### src/rtl/avalon_queue_bank_pkg.sv
// Shared address offsets, status widths and sizing helper for avalon_queue_bank.
package avalon_queue_bank_pkg;

  localparam int ADDR_FLUSH   = 0;
  localparam int ADDR_Q_BASE  = 1;
  // Offsets past the last queue address (NUM_Q + offset)
  localparam int OFS_FULL     = 1;
  localparam int OFS_DROP_SEL = 2;
  localparam int OFS_DROP_ANY = 3;

  localparam int STAT_W = 8;
  localparam int DROP_W = 8;

  function automatic int clog2_depth(input int depth);
    int r;
    r = 0;
    for (int i = 0; i < 31; i++)
      if ((1 << i) < depth) r = i + 1;
    return r;
  endfunction

endpackage

### src/rtl/avalon_queue_bank_queue_fifo.sv
// First-word-fall-through FIFO; flush beats push/pop, a full queue takes a push only if it pops.
module queue_fifo
  import avalon_queue_bank_pkg::*;
#(
  parameter int DATA_W = 8,
  parameter int DEPTH  = 16
) (
  input  logic                        clk_i,
  input  logic                        reset_i,
  input  logic                        push_i,
  input  logic                        pop_i,
  input  logic                        flush_i,
  input  logic [DATA_W-1:0]           din_i,
  output logic [DATA_W-1:0]           dout_o,
  output logic                        empty_o,
  output logic                        full_o,
  output logic [clog2_depth(DEPTH):0] count_o
);

  localparam int PTR_W = clog2_depth(DEPTH);
  localparam int CNT_W = PTR_W + 1;

  logic [DATA_W-1:0] mem_q [DEPTH];
  logic [PTR_W-1:0]  rd_ptr_q, rd_ptr_d, wr_ptr_q, wr_ptr_d;
  logic [CNT_W-1:0]  count_q, count_d;
  logic              do_push, do_pop;

  assign empty_o = (count_q == '0);
  assign full_o  = (count_q == CNT_W'(DEPTH));
  // Pop on empty is ignored, so push+ready on an empty queue is push-only.
  assign do_pop  = pop_i && !empty_o;
  assign do_push = push_i && (!full_o || do_pop);

  always_comb begin
    rd_ptr_d = rd_ptr_q;
    wr_ptr_d = wr_ptr_q;
    count_d  = count_q;
    if (flush_i) begin
      rd_ptr_d = wr_ptr_q;
      count_d  = '0;
    end else begin
      if (do_pop)  rd_ptr_d = rd_ptr_q + PTR_W'(1);
      if (do_push) wr_ptr_d = wr_ptr_q + PTR_W'(1);
      if (do_push && !do_pop)      count_d = count_q + CNT_W'(1);
      else if (do_pop && !do_push) count_d = count_q - CNT_W'(1);
    end
  end

  always_ff @(posedge clk_i) begin
    if (reset_i) begin
      rd_ptr_q <= '0;
      wr_ptr_q <= '0;
      count_q  <= '0;
    end else begin
      rd_ptr_q <= rd_ptr_d;
      wr_ptr_q <= wr_ptr_d;
      count_q  <= count_d;
    end
  end

  // Storage is deliberately left out of reset.
  always_ff @(posedge clk_i) begin
    if (do_push && !flush_i) mem_q[wr_ptr_q] <= din_i;
  end

  assign dout_o  = mem_q[rd_ptr_q];
  assign count_o = count_q;

endmodule

### src/rtl/avalon_queue_bank.sv
// Avalon-MM bank of NUM_Q FWFT ingress queues with status readback.
// Define AVALON_QUEUE_BANK_DROP_CNT_EN to add per-queue saturating drop counters.
module avalon_queue_bank
  import avalon_queue_bank_pkg::*;
#(
  parameter int NUM_Q  = 4,
  parameter int DATA_W = 8,
  parameter int DEPTH  = 16,
  parameter int ADDR_W = 4
) (
  input  logic                    clk,
  input  logic                    reset,
  input  logic                    chipselect,
  input  logic                    write,
  input  logic                    read,
  input  logic [ADDR_W-1:0]       address,
  input  logic [DATA_W-1:0]       writedata,
  output logic [7:0]              readdata,
  output logic [NUM_Q-1:0]        deq_valid,
  input  logic [NUM_Q-1:0]        deq_ready,
  output logic [NUM_Q*DATA_W-1:0] deq_data
);

  localparam int CNT_W = clog2_depth(DEPTH) + 1;
  localparam logic [ADDR_W-1:0] A_FLUSH = ADDR_W'(ADDR_FLUSH);
  localparam logic [ADDR_W-1:0] A_FULL  = ADDR_W'(NUM_Q + OFS_FULL);

  logic              wr_en, rd_en;
  logic [NUM_Q-1:0]  push, flush, empty, full;
  logic [CNT_W-1:0]  count [NUM_Q];
  logic [DATA_W-1:0] dout  [NUM_Q];
  logic [STAT_W-1:0] occ   [NUM_Q];
  logic [STAT_W-1:0] rd_val, readdata_q, readdata_d;

  assign wr_en = chipselect && write;
  assign rd_en = chipselect && read;

  for (genvar q = 0; q < NUM_Q; q++) begin : g_q
    assign push[q] = wr_en && (address == ADDR_W'(ADDR_Q_BASE + q));
    if (q < DATA_W) begin : g_fl
      assign flush[q] = wr_en && (address == A_FLUSH) && writedata[q];
    end else begin : g_nofl
      assign flush[q] = 1'b0;
    end

    queue_fifo #(.DATA_W(DATA_W), .DEPTH(DEPTH)) u_fifo (
      .clk_i   (clk),
      .reset_i (reset),
      .push_i  (push[q]),
      .pop_i   (deq_ready[q]),
      .flush_i (flush[q]),
      .din_i   (writedata),
      .dout_o  (dout[q]),
      .empty_o (empty[q]),
      .full_o  (full[q]),
      .count_o (count[q])
    );

    assign deq_data[q*DATA_W +: DATA_W] = dout[q];

    // DEPTH=256 needs a 9-bit count; readback clips at 255.
    if (CNT_W > STAT_W) begin : g_sat
      assign occ[q] = (count[q] > CNT_W'(255)) ? 8'hFF : count[q][STAT_W-1:0];
    end else begin : g_ext
      assign occ[q] = STAT_W'(count[q]);
    end
  end

  assign deq_valid = ~empty;

`ifdef AVALON_QUEUE_BANK_DROP_CNT_EN
  localparam logic [ADDR_W-1:0] A_DSEL = ADDR_W'(NUM_Q + OFS_DROP_SEL);
  localparam logic [ADDR_W-1:0] A_DANY = ADDR_W'(NUM_Q + OFS_DROP_ANY);

  logic [DROP_W-1:0] drop_cnt_q [NUM_Q];
  logic [2:0]        sel_q, sel_wd;
  logic [NUM_Q-1:0]  drop, cnt_nz;
  logic [STAT_W-1:0] sel_val;

  if (DATA_W >= 3) begin : g_sw
    assign sel_wd = writedata[2:0];
  end else begin : g_sn
    assign sel_wd = 3'(writedata);
  end

  for (genvar q = 0; q < NUM_Q; q++) begin : g_drop
    // A push lost to a flush is not a drop.
    assign drop[q]   = push[q] && full[q] && !deq_ready[q] && !flush[q];
    assign cnt_nz[q] = (drop_cnt_q[q] != '0);
  end

  always_comb begin
    sel_val = '0;
    for (int q = 0; q < NUM_Q; q++)
      if (sel_q == 3'(q)) sel_val = drop_cnt_q[q];
  end

  always_ff @(posedge clk) begin
    if (reset) begin
      sel_q <= '0;
      for (int q = 0; q < NUM_Q; q++) drop_cnt_q[q] <= '0;
    end else begin
      if (wr_en && address == A_DSEL) sel_q <= sel_wd;
      for (int q = 0; q < NUM_Q; q++) begin
        if (wr_en && address == A_DANY)
          drop_cnt_q[q] <= '0;
        else if (drop[q] && drop_cnt_q[q] != '1)
          drop_cnt_q[q] <= drop_cnt_q[q] + DROP_W'(1);
      end
    end
  end
`endif

  always_comb begin
    rd_val = '0;
    if (address == A_FLUSH)     rd_val = STAT_W'(empty);
    else if (address == A_FULL) rd_val = STAT_W'(full);
    else begin
      for (int q = 0; q < NUM_Q; q++)
        if (address == ADDR_W'(ADDR_Q_BASE + q)) rd_val = occ[q];
    end
`ifdef AVALON_QUEUE_BANK_DROP_CNT_EN
    if (address == A_DSEL) rd_val = sel_val;
    if (address == A_DANY) rd_val = {7'b0, |cnt_nz};
`endif
  end

  assign readdata_d = rd_en ? rd_val : readdata_q;

  always_ff @(posedge clk) begin
    if (reset) readdata_q <= '0;
    else       readdata_q <= readdata_d;
  end

  assign readdata = readdata_q;

endmodule

### config.mk
export PLATFORM = ihp-sg13g2
export DESIGN_NAME = avalon_queue_bank
export DESIGN_NICKNAME = d
export VERILOG_FILES = /design/src/rtl/avalon_queue_bank_pkg.sv /design/src/rtl/avalon_queue_bank_queue_fifo.sv /design/src/rtl/avalon_queue_bank.sv
export SDC_FILE = /design/constraint.sdc
export NUM_CORES = 1
export LEC_CHECK = 0
export BUFFER_PORTS_ARGS = -buffer_cell sg13g2_buf_2
export CAP_MARGIN = 5
export CELL_PAD_IN_SITES_DETAIL_PLACEMENT = 1
export CELL_PAD_IN_SITES_GLOBAL_PLACEMENT = 1
export CORE_AREA = 18 18 428 390
export DETAILED_ROUTE_END_ITERATION = 6
export DIE_AREA = 0 0 446 408
export MAX_ROUTING_LAYER = Metal4
export PLACE_DENSITY_LB_ADDON = 0.1
export REMOVE_ABC_BUFFERS = 1
export SLEW_MARGIN = 20
export SYNTH_ARGS = -nofsm -noshare
export SYNTH_HDL_FRONTEND = slang
export SYNTH_HIERARCHICAL = 1
export SYNTH_SLANG_ARGS = --single-unit
### constraint.sdc
create_clock -name clk -period 1.6 [get_ports clk]
set_clock_uncertainty 0.2 [all_clocks]
set_input_delay 0.08 -clock clk [delete_from_list [all_inputs] [get_ports clk]]
set_output_delay 0.08 -clock clk [all_outputs]
set_load 0.01 [all_outputs]
# Word level (Yosys, flattened, before mapping)
# Memories as Yosys holds them, arrays and structs flattened. A register that Yosys moved wholly into a read port is not among the register bits.
# Index checks and enable logic that the tools add are counted.
[totals]
elab_cells = 161
register_bits = 60
out_inout_bits = 44
memories = 4
input_bits = 21
ram_bits = 512
[memory_table]
columns = ["memory", "depth", "width", "rd", "rd_ports_with_merged_regs", "wr", "line_no", "source"]
rows = [
  ["g_q[0].u_fifo.mem_q", 16, 8, 1, 1, 1, "avalon_queue_bank_queue_fifo.sv:23", "logic [DATA_W-1:0] mem_q [DEPTH];"],
  ["g_q[1].u_fifo.mem_q", 16, 8, 1, 1, 1, "avalon_queue_bank_queue_fifo.sv:23", ""],
  ["g_q[2].u_fifo.mem_q", 16, 8, 1, 1, 1, "avalon_queue_bank_queue_fifo.sv:23", ""],
  ["g_q[3].u_fifo.mem_q", 16, 8, 1, 1, 1, "avalon_queue_bank_queue_fifo.sv:23", ""],
]
[op_classes]
reduce_logical = 76
mux = 38
n_eq_ne = 9
add_sub_neg = 16
bitwise = 5
[op_table]
columns = ["operator", "count"]
rows = [
  ["$mux W4", 16],
  ["$mux W5", 9],
  ["$mux W8", 5],
  ["$add A4 B1 Y4 const B", 8],
  ["$logic_and A1 B1 Y1", 31],
  ["$add A5 B1 Y5 const B", 4],
  ["$eq A5 B5 Y1 const B", 4],
  ["$logic_not A1 Y1", 20],
  ["$logic_not A5 Y1", 4],
  ["$sub A5 B1 Y5 const B", 4],
  ["$reduce_bool A2 Y1", 8],
  ["$eq A4 B2 Y1 const B", 2],
  ["$eq A4 B3 Y1 const B", 2],
  ["$mux W1", 8],
  ["$reduce_and A2 Y1", 4],
  ["$reduce_or A2 Y1", 4],
  ["$eq A4 B1 Y1 const B", 1],
  ["$logic_not A4 Y1", 1],
  ["$logic_or A1 B1 Y1", 4],
  ["$not A1 Y1", 4],
  ["$not A4 Y4", 1],
]

# Logic depth before layout (Yosys ltp)
# Gate-level depths: netlist of run 1.
[logic_depth]
word_depth = 9
ltp_mapped = 11
depth_no_buf = 7

# Hierarchy
# Netlist of run 1, hierarchy kept.
[modules_own_cells]
columns = ["module", "area_per_inst_um2", "seq_area_each_um2", "n_inst", "cells_per_inst"]
rows = [
  ["queue_fifo (g_q[1].u_fifo ...)", 12970.5, 7103.4, 2, 501],
  ["queue_fifo (g_q[3].u_fifo)", 12928.8, 7103.4, 1, 495],
  ["queue_fifo (g_q[0].u_fifo)", 12694.7, 7103.4, 1, 502],
  ["avalon_queue_bank", 1001.5, 244.9, 1, 85],
]

# Worst setup path after synthesis of run 1
# OpenSTA, ideal clock, no wires.
[synth_path]
kind = "input to register"
startpoint = "in address[3]"
endpoint = "mem g_q[3].u_fifo.mem_q[6][0]"
setup_ns = 0.122
cell_stages = 11
slack_ns = -0.060
n_path_buf = 4
arrival_time_ns = 1.338
path_cell_list = "nand2b_2 -> nor3_2 -> nor2b_1 -> buf_4 -> nand2b_1 -> a21o_1 -> buf_8 -> buf_16 -> nor4_2 -> buf_8 -> mux2_1"
[synth_via]
word_cells_on_any_way = 10
[synth_rtl]
columns = ["item", "line_no", "source"]
rows = [
  ["start: declaration", "avalon_queue_bank.sv:16", "input logic [ADDR_W-1:0] address,"],
  ["$eq A4 B3 Y1", "avalon_queue_bank.sv:39", "assign push[q] = wr_en && (address == ADDR_W'(ADDR_Q_BASE + q));"],
  ["$logic_and A1 B1 Y1", "avalon_queue_bank.sv:39", ""],
  ["via push[3]", "avalon_queue_bank.sv:29", "logic [NUM_Q-1:0] push, flush, empty, full;"],
  ["$logic_and A1 B1 Y1", "avalon_queue_bank_queue_fifo.sv:32", "assign do_push = push_i && (!full_o || do_pop);"],
  ["$logic_and A1 B1 Y1", "avalon_queue_bank_queue_fifo.sv:63", "if (do_push && !flush_i) mem_q[wr_ptr_q] <= din_i;"],
  ["$mux W1", "avalon_queue_bank_queue_fifo.sv:63", ""],
  ["$mux W1 (implied by the code)", "avalon_queue_bank_queue_fifo.sv:63", ""],
  ["end: declaration", "avalon_queue_bank_queue_fifo.sv:23", ""],
]
# The timed path passes the listed nets, and every way through them passes these cells.

==> results of run 1 <==
## logic make-up after synthesis
| kind of cell | count (synthesis) | share of synthesized area, % |
|---|---|---|
| AO/OA/AOI/OAI | 181 | 3.53 |
| other | 6 | 0.0828 |
| XOR/XNOR | 22 | 0.607 |
| multiplexers | 653 | 27.5 |
| AND/OR/NAND/NOR | 357 | 6.97 |
| flip-flops | 585 | 54.5 |
| buffers and inverters | 280 | 6.84 |
## worst paths after layout
path              slack [ns]                         end  cells past startpoint
setup / recovery       -0.09                 deq_data[0]                      6
hold / removal          0.07  g_q[2].u_fifo/mem_q[11][3]                      4
setup reg to reg        0.07  g_q[3].u_fifo/mem_q[10][4]                      6
hold reg to reg         0.11  g_q[1].u_fifo/mem_q[12][3]                      1
## final cells by class
class / instances / area, um2
clock inverters: 1 / 5.44
fillers: 9473 / 87400
tie cells: 588 / 4270
multi-input cells: 1213 / 20400
flip-flops and latches: 585 / 28700
inverters: 45 / 252
repair buffers: 463 / 6220
clock buffers: 98 / 4450
## placed cells by master (no fill, tap or decap), drive strengths merged, types with 21 or more instances in the layout
cell type	synthesis	layout
nor4	23	23
nand3	24	24
and2	29	29
nor3	59	59
o21ai	45	45
inv	45	46
a22oi	68	68
buf	228	546
or3	21	21
mux2	525	525
tiehi	5	585
nor2	42	42
nor2b	30	30
a21oi	49	49
mux4	128	128
dfrbpq	585	585
nand2	74	74
## critical path, cell delays in order, from the launching register on
cell      delay [ns]
dfrbpq_2        0.24
buf_16          0.12
buf_16          0.09
mux4_1          0.21
a22oi_1         0.19
nand2_1         0.11
buf_2           0.11
## through the flow
stage | std cells | setup TNS, ns | util (%)
after global placement | 2833 | -189.58 | 38.1
after floorplan | 2431 | -97.38 | -
final | 2993 | -0.970 | 42.4
after CTS | 2977 | -4.60 | 42.0
after detailed placement | 2833 | -180.29 | 38.1
after global routing | 2993 | -5.99 | 42.4
## power by group through the flow
stage               combinational (W)  clock [W]  sequential (W)
finish                        0.00387     0.0135          0.0206
global route                  0.00427     0.0142          0.0206
CTS                           0.00387     0.0137          0.0206
detailed placement            0.00365          0          0.0207
global placement              0.00362          0          0.0207
floorplan                     0.00200          0          0.0209
## routing by layer
metal   GRT usage [%]  vias to the layer above
Metal1              -                     9389
Metal5              -                        -
Metal2           16.6                     8156
Metal4              0                        0
Metal3           13.6                       40
## flip-flops by register name, summed over array words and instances (netlist names), named ones only
register / count
g_q.u_fifo/mem_q: 512
g_q.u_fifo/count_o: 20
g_q.u_fifo/rd_ptr_q: 16
g_q.u_fifo/wr_ptr_q: 16
readdata: 5
## what timing repair did
action	in CTS	in global routing
endpoints found under the hold margin	102	0
pin swaps	38	33
hold buffers	15	0
gates cloned	0	0
resized for setup	102	32
setup buffers	30	19
endpoints found under the setup margin	91	259
==> flow_metrics.py, run 1 <==
metrics = {
    "yosys": {
        "yosysUniqueCellTypes": 45,
        "ys_top_cells_by_area": "dfrbpq_1 (55%), mux2_1 (18%), mux4_1 (9.3%)",
        "yosysWarnings": 7,
        "synth_ff_type": "dfrbpq_1",
        "syn_avg_cell_area_um2": 25.2,
        "synth_area_leader_cell": "dfrbpq_1",
        "yosysMostFrequentCell": "dfrbpq_1",
        "synth_commonest_cells": "dfrbpq_1 (585), mux2_1 (510), mux4_1 (128)",
        "syn_inst": 2084,
        "netlist.area_leader.share_pct": 54.5,
        "ys_seq_area_share_pct": 54.5,
        "synth-seq-cells": 585,
        "syn_area_um2": 52600,
    },
    "global_route": {
        "grt_first_pass_wirelength_mm": 158,
        "track_usage_pct": 10.3,
        "antenna_found_initial": 2,
        "grt_pass1_vias": 20500,
        "grt_max_degree": 17,
        "grt_overflow": 0,
    },
    "finish": {
        "diodes": 0,
        "stdcell_area_um2": 64300,
        "area_growth_pct": 22.3,
        "nets": 3008,
        "drive_gt1_share_pct": 15.6,
    },
    "route": {
        "drt_iter0_drc": 516,
        "vias_per_cell": 5.88,
        "routed-wl-metal4_um": 268,
        "vias": 17600,
        "drc": 0,
        "top_layer": "Metal4",
        "metal2_length_mm": 53.3,
        "finalWirelength_mm": 105,
        "drt_pass1_iterations": 4,
        "dr_wl_metal3_mm": 51.3,
        "ant_nets": 0,
        "wl_per_cell_um": 35.0,
    },
    "status": {
        "status": "complete, but fails checks",
        "violations": "max-fanout violations, negative setup slack",
    },
    "sta": {
        "period_share_pct": 106,
        "final-setup-viol-count": 25,
        "max_slew.worst_pin.slew_ns": 0.362,
        "relSlewSlack_pct": 85.6,
        "maxSlewViolCount": 0,
        "fin_crit_ns": 1.69,
        "hold_viol": 0,
        "drv_fanout": 1,
        "fmaxAchievable_ghz": 0.590,
        "rsz0062_at_grt": "true",
        "holdWs_ns": 0.0710,
        "layout_setup_ws_ns": -0.0946,
    },
    "clock_network": {
        "root_buffer": "buf_16",
        "cts_max_path_buffers": 3,
        "path_clk_slew_ns": 0.02,
        "cts.htree.levels": 4,
        "cts_num_sinks": 585,
        "numCtsBuffers": 91,
        "insertion_delay_ns": 0.34,
        "cts_tree": "built",
    },
    "worst_hold_path": {
        "min_from": "writedata[3]",
        "hold_class": "in2reg",
    },
    "die": {
        "die_h_um": 408,
        "num_rows": 98,
        "tap_cells": 0,
        "die_w_um": 446,
        "ios": 65,
        "die_area_um2": 182000,
        "core_um2": 152000,
        "initial_core_util_pct": 34.7,
    },
    "pwr": {
        "seqPwrFrac_pct": 54.3,
        "power.leakage_nw": 5710,
        "comb_power_share_pct": 10.2,
        "p_sw_w": 0.00672,
        "p_clk_share_pct": 35.5,
        "power_density_nw_per_um2": 590,
        "swShare_pct": 17.7,
        "intPower_w": 0.0312,
        "p_total_w": 0.0379,
        "ir_drop_mv": 9.09,
    },
    "place": {
        "place_congestion": 0.581,
        "port_buffers": 61,
        "place_area_um2": 57800,
        "place_ws_ns": -0.486,
        "dp_hpwl_mm": 77.9,
    },
    "critical_path": {
        "start_kind": "register",
        "r2r-start": "g_q[3].u_fifo/count_o[3]",
        "path_class": "reg2out",
        "cp-end-kind": "output pin",
        "worstPathArrival_ns": 1.41,
        "worstPathMaxFanout": 7,
        "required_ns": 1.32,
    },
    "run": {
        "cap_viol_max_count": 0,
    },
}
Note: power is estimated with default switching activity, not from simulation.
==> run 2, diff against run 1 <==
--- a/constraint.sdc
+++ b/constraint.sdc
@@ -4,2 +4,2 @@
 set_output_delay 0.08 -clock clk [all_outputs]
-set_load 0.01 [all_outputs]
+set_load 0.05 [all_outputs]
==> flow_metrics.py, run 2 (synthesis gave the netlist of run 1 again) <==
metrics = {
    "finish": {
        "diodes": 0,
        "final_common_cell": "tiehi",
        "most-common-layout-cells": "tiehi (585), dfrbpq_1 (578), mux2_1 (510)",
        "seq_area_um2": 28700,
        "drive_gt1_share_pct": 15.9,
        "fill_cells": 9474,
        "area_growth_pct": 22.9,
        "multiInputGateArea_um2": 20400,
        "top_register": "g_q.u_fifo/mem_q",
        "nets": 3009,
        "largest_reg_flops": 512,
    },
    "die": {
        "die_w_um": 446,
        "tap_cells": 0,
        "core_um2": 152000,
        "die_area_um2": 182000,
        "initial_core_util_pct": 34.7,
        "die_h_um": 408,
        "ios": 65,
        "num_rows": 98,
    },
    "place": {
        "place_congestion": 0.576,
        "port_buffers": 61,
        "dp_hpwl_mm": 78.0,
        "place_ws_ns": -0.361,
    },
    "route": {
        "routed-wl-metal4_um": 740,
        "ant_nets": 0,
        "vias_per_cell": 5.89,
        "finalWirelength_mm": 105,
        "dr_wl_metal3_mm": 50.3,
        "metal2_length_mm": 53.5,
        "vias": 17600,
        "drt_iter0_drc": 520,
        "wl_per_cell_um": 34.9,
        "drc": 0,
        "drt_pass1_iterations": 6,
    },
    "sta": {
        "rsz0062_at_grt": "true",
        "max_slew.worst_pin.slew_ns": 0.429,
        "layout_setup_ws_ns": -0.0628,
        "drv_fanout": 1,
        "maxSlewViolCount": 0,
        "relSlewSlack_pct": 82.9,
        "setup_tns_ns": -0.660,
        "period_share_pct": 104,
        "hold_viol": 0,
        "final-setup-viol-count": 26,
        "fmaxAchievable_ghz": 0.601,
        "fin_crit_ns": 1.66,
    },
    "pwr": {
        "seqPwrFrac_pct": 53.2,
        "swShare_pct": 18.7,
        "intPower_w": 0.0315,
        "p_clk_share_pct": 34.8,
        "power_density_nw_per_um2": 599,
        "power.leakage_nw": 5690,
        "p_sw_w": 0.00722,
        "comb_power_share_pct": 12.1,
        "ir_drop_mv": 7.53,
    },
    "clock_network": {
        "cts_num_sinks": 585,
        "cts_tree": "built",
        "path_clk_slew_ns": 0.03,
        "cts_max_path_buffers": 3,
        "insertion_delay_ns": 0.34,
        "numCtsBuffers": 91,
        "root_buffer": "buf_16",
        "cts.htree.levels": 4,
    },
    "run": {
        "cap_viol_max_count": 0,
    },
    "critical_path": {
        "crit_path_max_incr_delay_ns": 0.25,
        "worstPathMaxFanout": 8,
        "cp-end-kind": "output pin",
        "crit_slowest_cell": "mux4_1",
        "worstPathArrival_ns": 1.38,
        "required_ns": 1.32,
        "path_class": "reg2out",
        "cp_common_cell": "buf_8",
        "start_kind": "register",
        "path_cells": "buf_8, buf_16, buf_1, mux4_1, a22oi_1, nand2_2, buf_8",
    },
    "global_route": {
        "grt_overflow": 0,
        "grt_first_pass_wirelength_mm": 158,
        "grt_pass1_vias": 20500,
        "antenna_found_initial": 0,
        "track_usage_pct": 10.3,
        "grt_max_degree": 17,
    },
    "status": {
        "status": "complete, but fails checks",
        "violations": "max-fanout violations, negative setup slack",
    },
    "worst_hold_path": {
        "hold_class": "in2reg",
    },
}
[run 2: final cells by class]
type,instances,area share [%]
Inverter,45,0.390
Clock buffer,98,6.88
Timing Repair Buffer,464,10.1
Multi-Input combinational cell,1213,31.6
Tie cell,588,6.60
Clock inverter,1,0.00842
Sequential cell,585,44.4
[run 2: path summary, 6_finish.rpt]
path / cells past startpoint / startpoint / slack (ns) / to
worst max register to register: 6 / g_q[2].u_fifo/count_o[2] / 0.11 / g_q[2].u_fifo/mem_q[4][3]
worst min-delay path: 4 / writedata[1] / 0.05 / g_q[2].u_fifo/mem_q[7][1]
worst max-delay path: 7 / register / -0.06 / deq_data[15]
worst min register to register: 1 / g_q[0].u_fifo/mem_q[14][1] / 0.11 / g_q[0].u_fifo/mem_q[14][1]
[run 2: power groups by stage]
stage	logic (W)	registers [W]	clock network, W
2_1_floorplan	0.00244	0.0209	0
3_3_place_gp	0.00406	0.0207	0
3_5_place_dp	0.00410	0.0207	0
4_1_cts	0.00455	0.0206	0.0137
5_1_grt	0.00506	0.0206	0.0143
6_report	0.00466	0.0206	0.0135
[run 2: critical path: cells and delay by family (launching register included)]
| kind | cells | cell delay, ns |
|---|---|---|
| compound gates | 1 | 0.11 |
| buf+inv | 4 | 0.39 |
| flops | 1 | 0.20 |
| mux | 1 | 0.25 |
| simple gates | 1 | 0.08 |
[run 2: what timing repair did]
| action | CTS | global route |
|---|---|---|
| pin swaps | 34 | 38 |
| endpoints found under the setup margin | 69 | 223 |
| hold buffers | 18 | 0 |
| setup buffers | 15 | 28 |
| gates resized for setup | 138 | 63 |
| endpoints found under the hold margin | 125 | 0 |
[run 2: metal layers]
layer   GRT usage [%]  vias up  share of wire (%)
Metal1              -     9379                  -
Metal2           17.0     8176                 51
Metal3           13.3       87                 48
Metal4              0        0               0.71
Metal5              -        -                  0
[run 2: per-stage QoR]
stage	hold WS, ns	total power (W)	instances	util (%)	cell area [um2]
5_1_grt	0.0411	0.0399	2994	42.6	64600
3_3_place_gp	0.107	0.0248	2835	38.2	57900
3_5_place_dp	0.109	0.0248	2835	38.2	57900
2_1_floorplan	-0.0673	0.0234	2431	-	53500
6_report	0.0500	0.0387	2994	42.6	64600
4_1_cts	0.0141	0.0388	2967	42.0	63800
==> run 3, diff against run 2 <==
REMOVE_ABC_BUFFERS = not set   (was 1)
==> flow_metrics.py, run 3 (synthesis gave the netlist of run 1 again) <==
metrics = {
    "status": {
        "status": "complete, but fails checks",
        "violations": "max-fanout violations, negative setup slack",
    },
    "clock_network": {
        "cts_num_sinks": 585,
        "insertion_delay_ns": 0.35,
        "root_buffer": "buf_16",
        "path_clk_slew_ns": 0.03,
        "cts.htree.levels": 4,
        "cts_max_path_buffers": 3,
        "numCtsBuffers": 91,
        "cts_tree": "built",
    },
    "global_route": {
        "grt_overflow": 0,
        "track_usage_pct": 10.4,
        "grt_first_pass_wirelength_mm": 158,
        "grt_pass1_vias": 20400,
        "antenna_found_initial": 0,
        "grt_max_degree": 17,
    },
    "critical_path": {
        "reg2reg_slack_ns": 0.07,
        "worst-path-buf-inv": 4,
        "worstPathArrival_ns": 1.42,
        "required_ns": 1.32,
        "path_cells": "buf_16, buf_16, buf_2, mux4_1, a22oi_1, nand2_2, buf_8",
        "cp_common_cell": "buf_16",
        "cp-end-kind": "output pin",
        "path_class": "reg2out",
        "crit_slowest_cell": "dfrbpq_2",
        "crit_path_max_incr_delay_ns": 0.23,
        "worstPathMaxFanout": 8,
        "cp_top_family": "buffers and inverters",
        "start_kind": "register",
    },
    "sta": {
        "hold_viol": 0,
        "holdWs_ns": 0.0496,
        "layout_setup_ws_ns": -0.104,
        "maxSlewViolCount": 0,
        "rsz0062_at_grt": "true",
        "fin_crit_ns": 1.70,
        "final-setup-viol-count": 27,
        "fmaxAchievable_ghz": 0.587,
        "max_slew.worst_pin.slew_ns": 0.480,
        "drv_fanout": 1,
        "period_share_pct": 107,
        "relSlewSlack_pct": 80.9,
    },
    "place": {
        "place_ws_ns": -0.343,
        "place_area_um2": 57700,
        "placed_cells": 2821,
        "place_congestion": 0.559,
        "port_buffers": 61,
        "dp_hpwl_mm": 78.1,
    },
    "pwr": {
        "swShare_pct": 18.7,
        "ir_drop_mv": 12.3,
        "p_sw_w": 0.00723,
        "comb_power_share_pct": 12.0,
        "power_density_nw_per_um2": 603,
        "power.leakage_nw": 5720,
        "intPower_w": 0.0315,
        "seqPwrFrac_pct": 53.1,
        "p_clk_share_pct": 34.8,
    },
    "route": {
        "ant_nets": 0,
        "metal2_length_mm": 53.8,
        "drt_iter0_drc": 673,
        "vias": 17700,
        "drt_pass1_iterations": 4,
        "wl_per_cell_um": 35.4,
        "routed-wl-metal4_um": 886,
        "vias_per_cell": 5.95,
        "drc": 0,
        "dr_wl_metal3_mm": 50.9,
        "finalWirelength_mm": 106,
    },
    "finish": {
        "most-common-layout-cells": "tiehi (585), dfrbpq_1 (577), mux2_1 (510)",
        "final_common_cell": "tiehi",
        "stdcell_area_um2": 64200,
        "area_growth_pct": 22.2,
        "stdcell_count": 2979,
        "diodes": 0,
        "nets": 2994,
        "drive_gt1_share_pct": 15.4,
        "top_register": "g_q.u_fifo/mem_q",
        "largest_reg_flops": 512,
    },
    "die": {
        "tap_cells": 0,
        "die_w_um": 446,
        "core_um2": 152000,
        "die_area_um2": 182000,
        "die_h_um": 408,
        "num_rows": 98,
        "ios": 65,
        "initial_core_util_pct": 34.7,
    },
    "worst_hold_path": {
        "hold_class": "in2reg",
    },
    "run": {
        "cap_viol_max_count": 0,
    },
}
run 3: changes by cell type in the layout (fill, tap and decap cells not counted), moves of 2 or more:
| cell | delta |
|---|---|
| and4_1 | +2 |
| nand2_1 | +2 |
| nand2b_2 | -2 |
| nor2b_2 | -2 |
| nand2b_1 | +2 |
| buf_2 | -6 |
| nor2b_1 | +2 |
| nand2_2 | -2 |
| and4_2 | -2 |
| buf_8 | -16 |
| dlygate4sd3_1 | -3 |
| buf_4 | +12 |
run 3: worst paths after layout:
kind	startpoint	endpoint	depth (start not counted)
max	register	deq_data[2]	7
min	writedata[2]	g_q[2].u_fifo/count_o[3]	6
max reg2reg	g_q[2].u_fifo/count_o[0]	readdata[2]	7
min reg2reg	g_q[2].u_fifo/mem_q[14][4]	g_q[2].u_fifo/mem_q[14][4]	1
run 3: layout make-up:
type                       count  area, um2
clock buffer                  98       4450
inverter                      45        254
tie                          588       4270
timing repair buffer         449       6170
sequential                   585      28700
fill                        9453      87400
clock inverter                 1       5.44
multi-input combinational   1213      20400
run 3: power groups by stage:
stage / logic (W) / registers (W) / clock network, W
final: 0.00467 / 0.0206 / 0.0135
after global routing: 0.00508 / 0.0206 / 0.0143
after CTS: 0.00457 / 0.0206 / 0.0137
after detailed placement: 0.00406 / 0.0208 / 0
after global placement: 0.00403 / 0.0207 / 0
after floorplan: 0.00309 / 0.0207 / 0
run 3: tightest hold or removal path, cell delays in order:
cell     delay [ns]
buf_2          0.11
and2_1         0.14
inv_2          0.04
buf_1          0.08
nand2_1        0.06
a21oi_1        0.04
run 3: what timing repair did:
action	CTS	global route
hold buffers	14	1
setup buffers	27	19
resized for setup	152	40
setup endpoints to repair	36	185
pin swaps	37	24
hold endpoints to repair	106	4
run 3: layer usage:
| metal | share of wire, % | up-vias | global-route usage, % |
|---|---|---|---|
| Metal1 | - | 9357 | - |
| Metal4 | 0.84 | 0 | 0.0479 |
| Metal3 | 48 | 115 | 13.4 |
| Metal2 | 51 | 8248 | 17.1 |
| Metal5 | 0 | - | - |
run 3: per-stage QoR:
stage          utilization (%)  TNS [ns]  power [W]
5_1_grt                   42.3     -6.39     0.0400
3_5_place_dp              38.0   -130.93     0.0248
6_report                  42.3    -0.965     0.0388
2_1_floorplan                -     -2.38     0.0238
4_1_cts                   42.0     -4.34     0.0388
3_3_place_gp              38.0   -137.93     0.0248
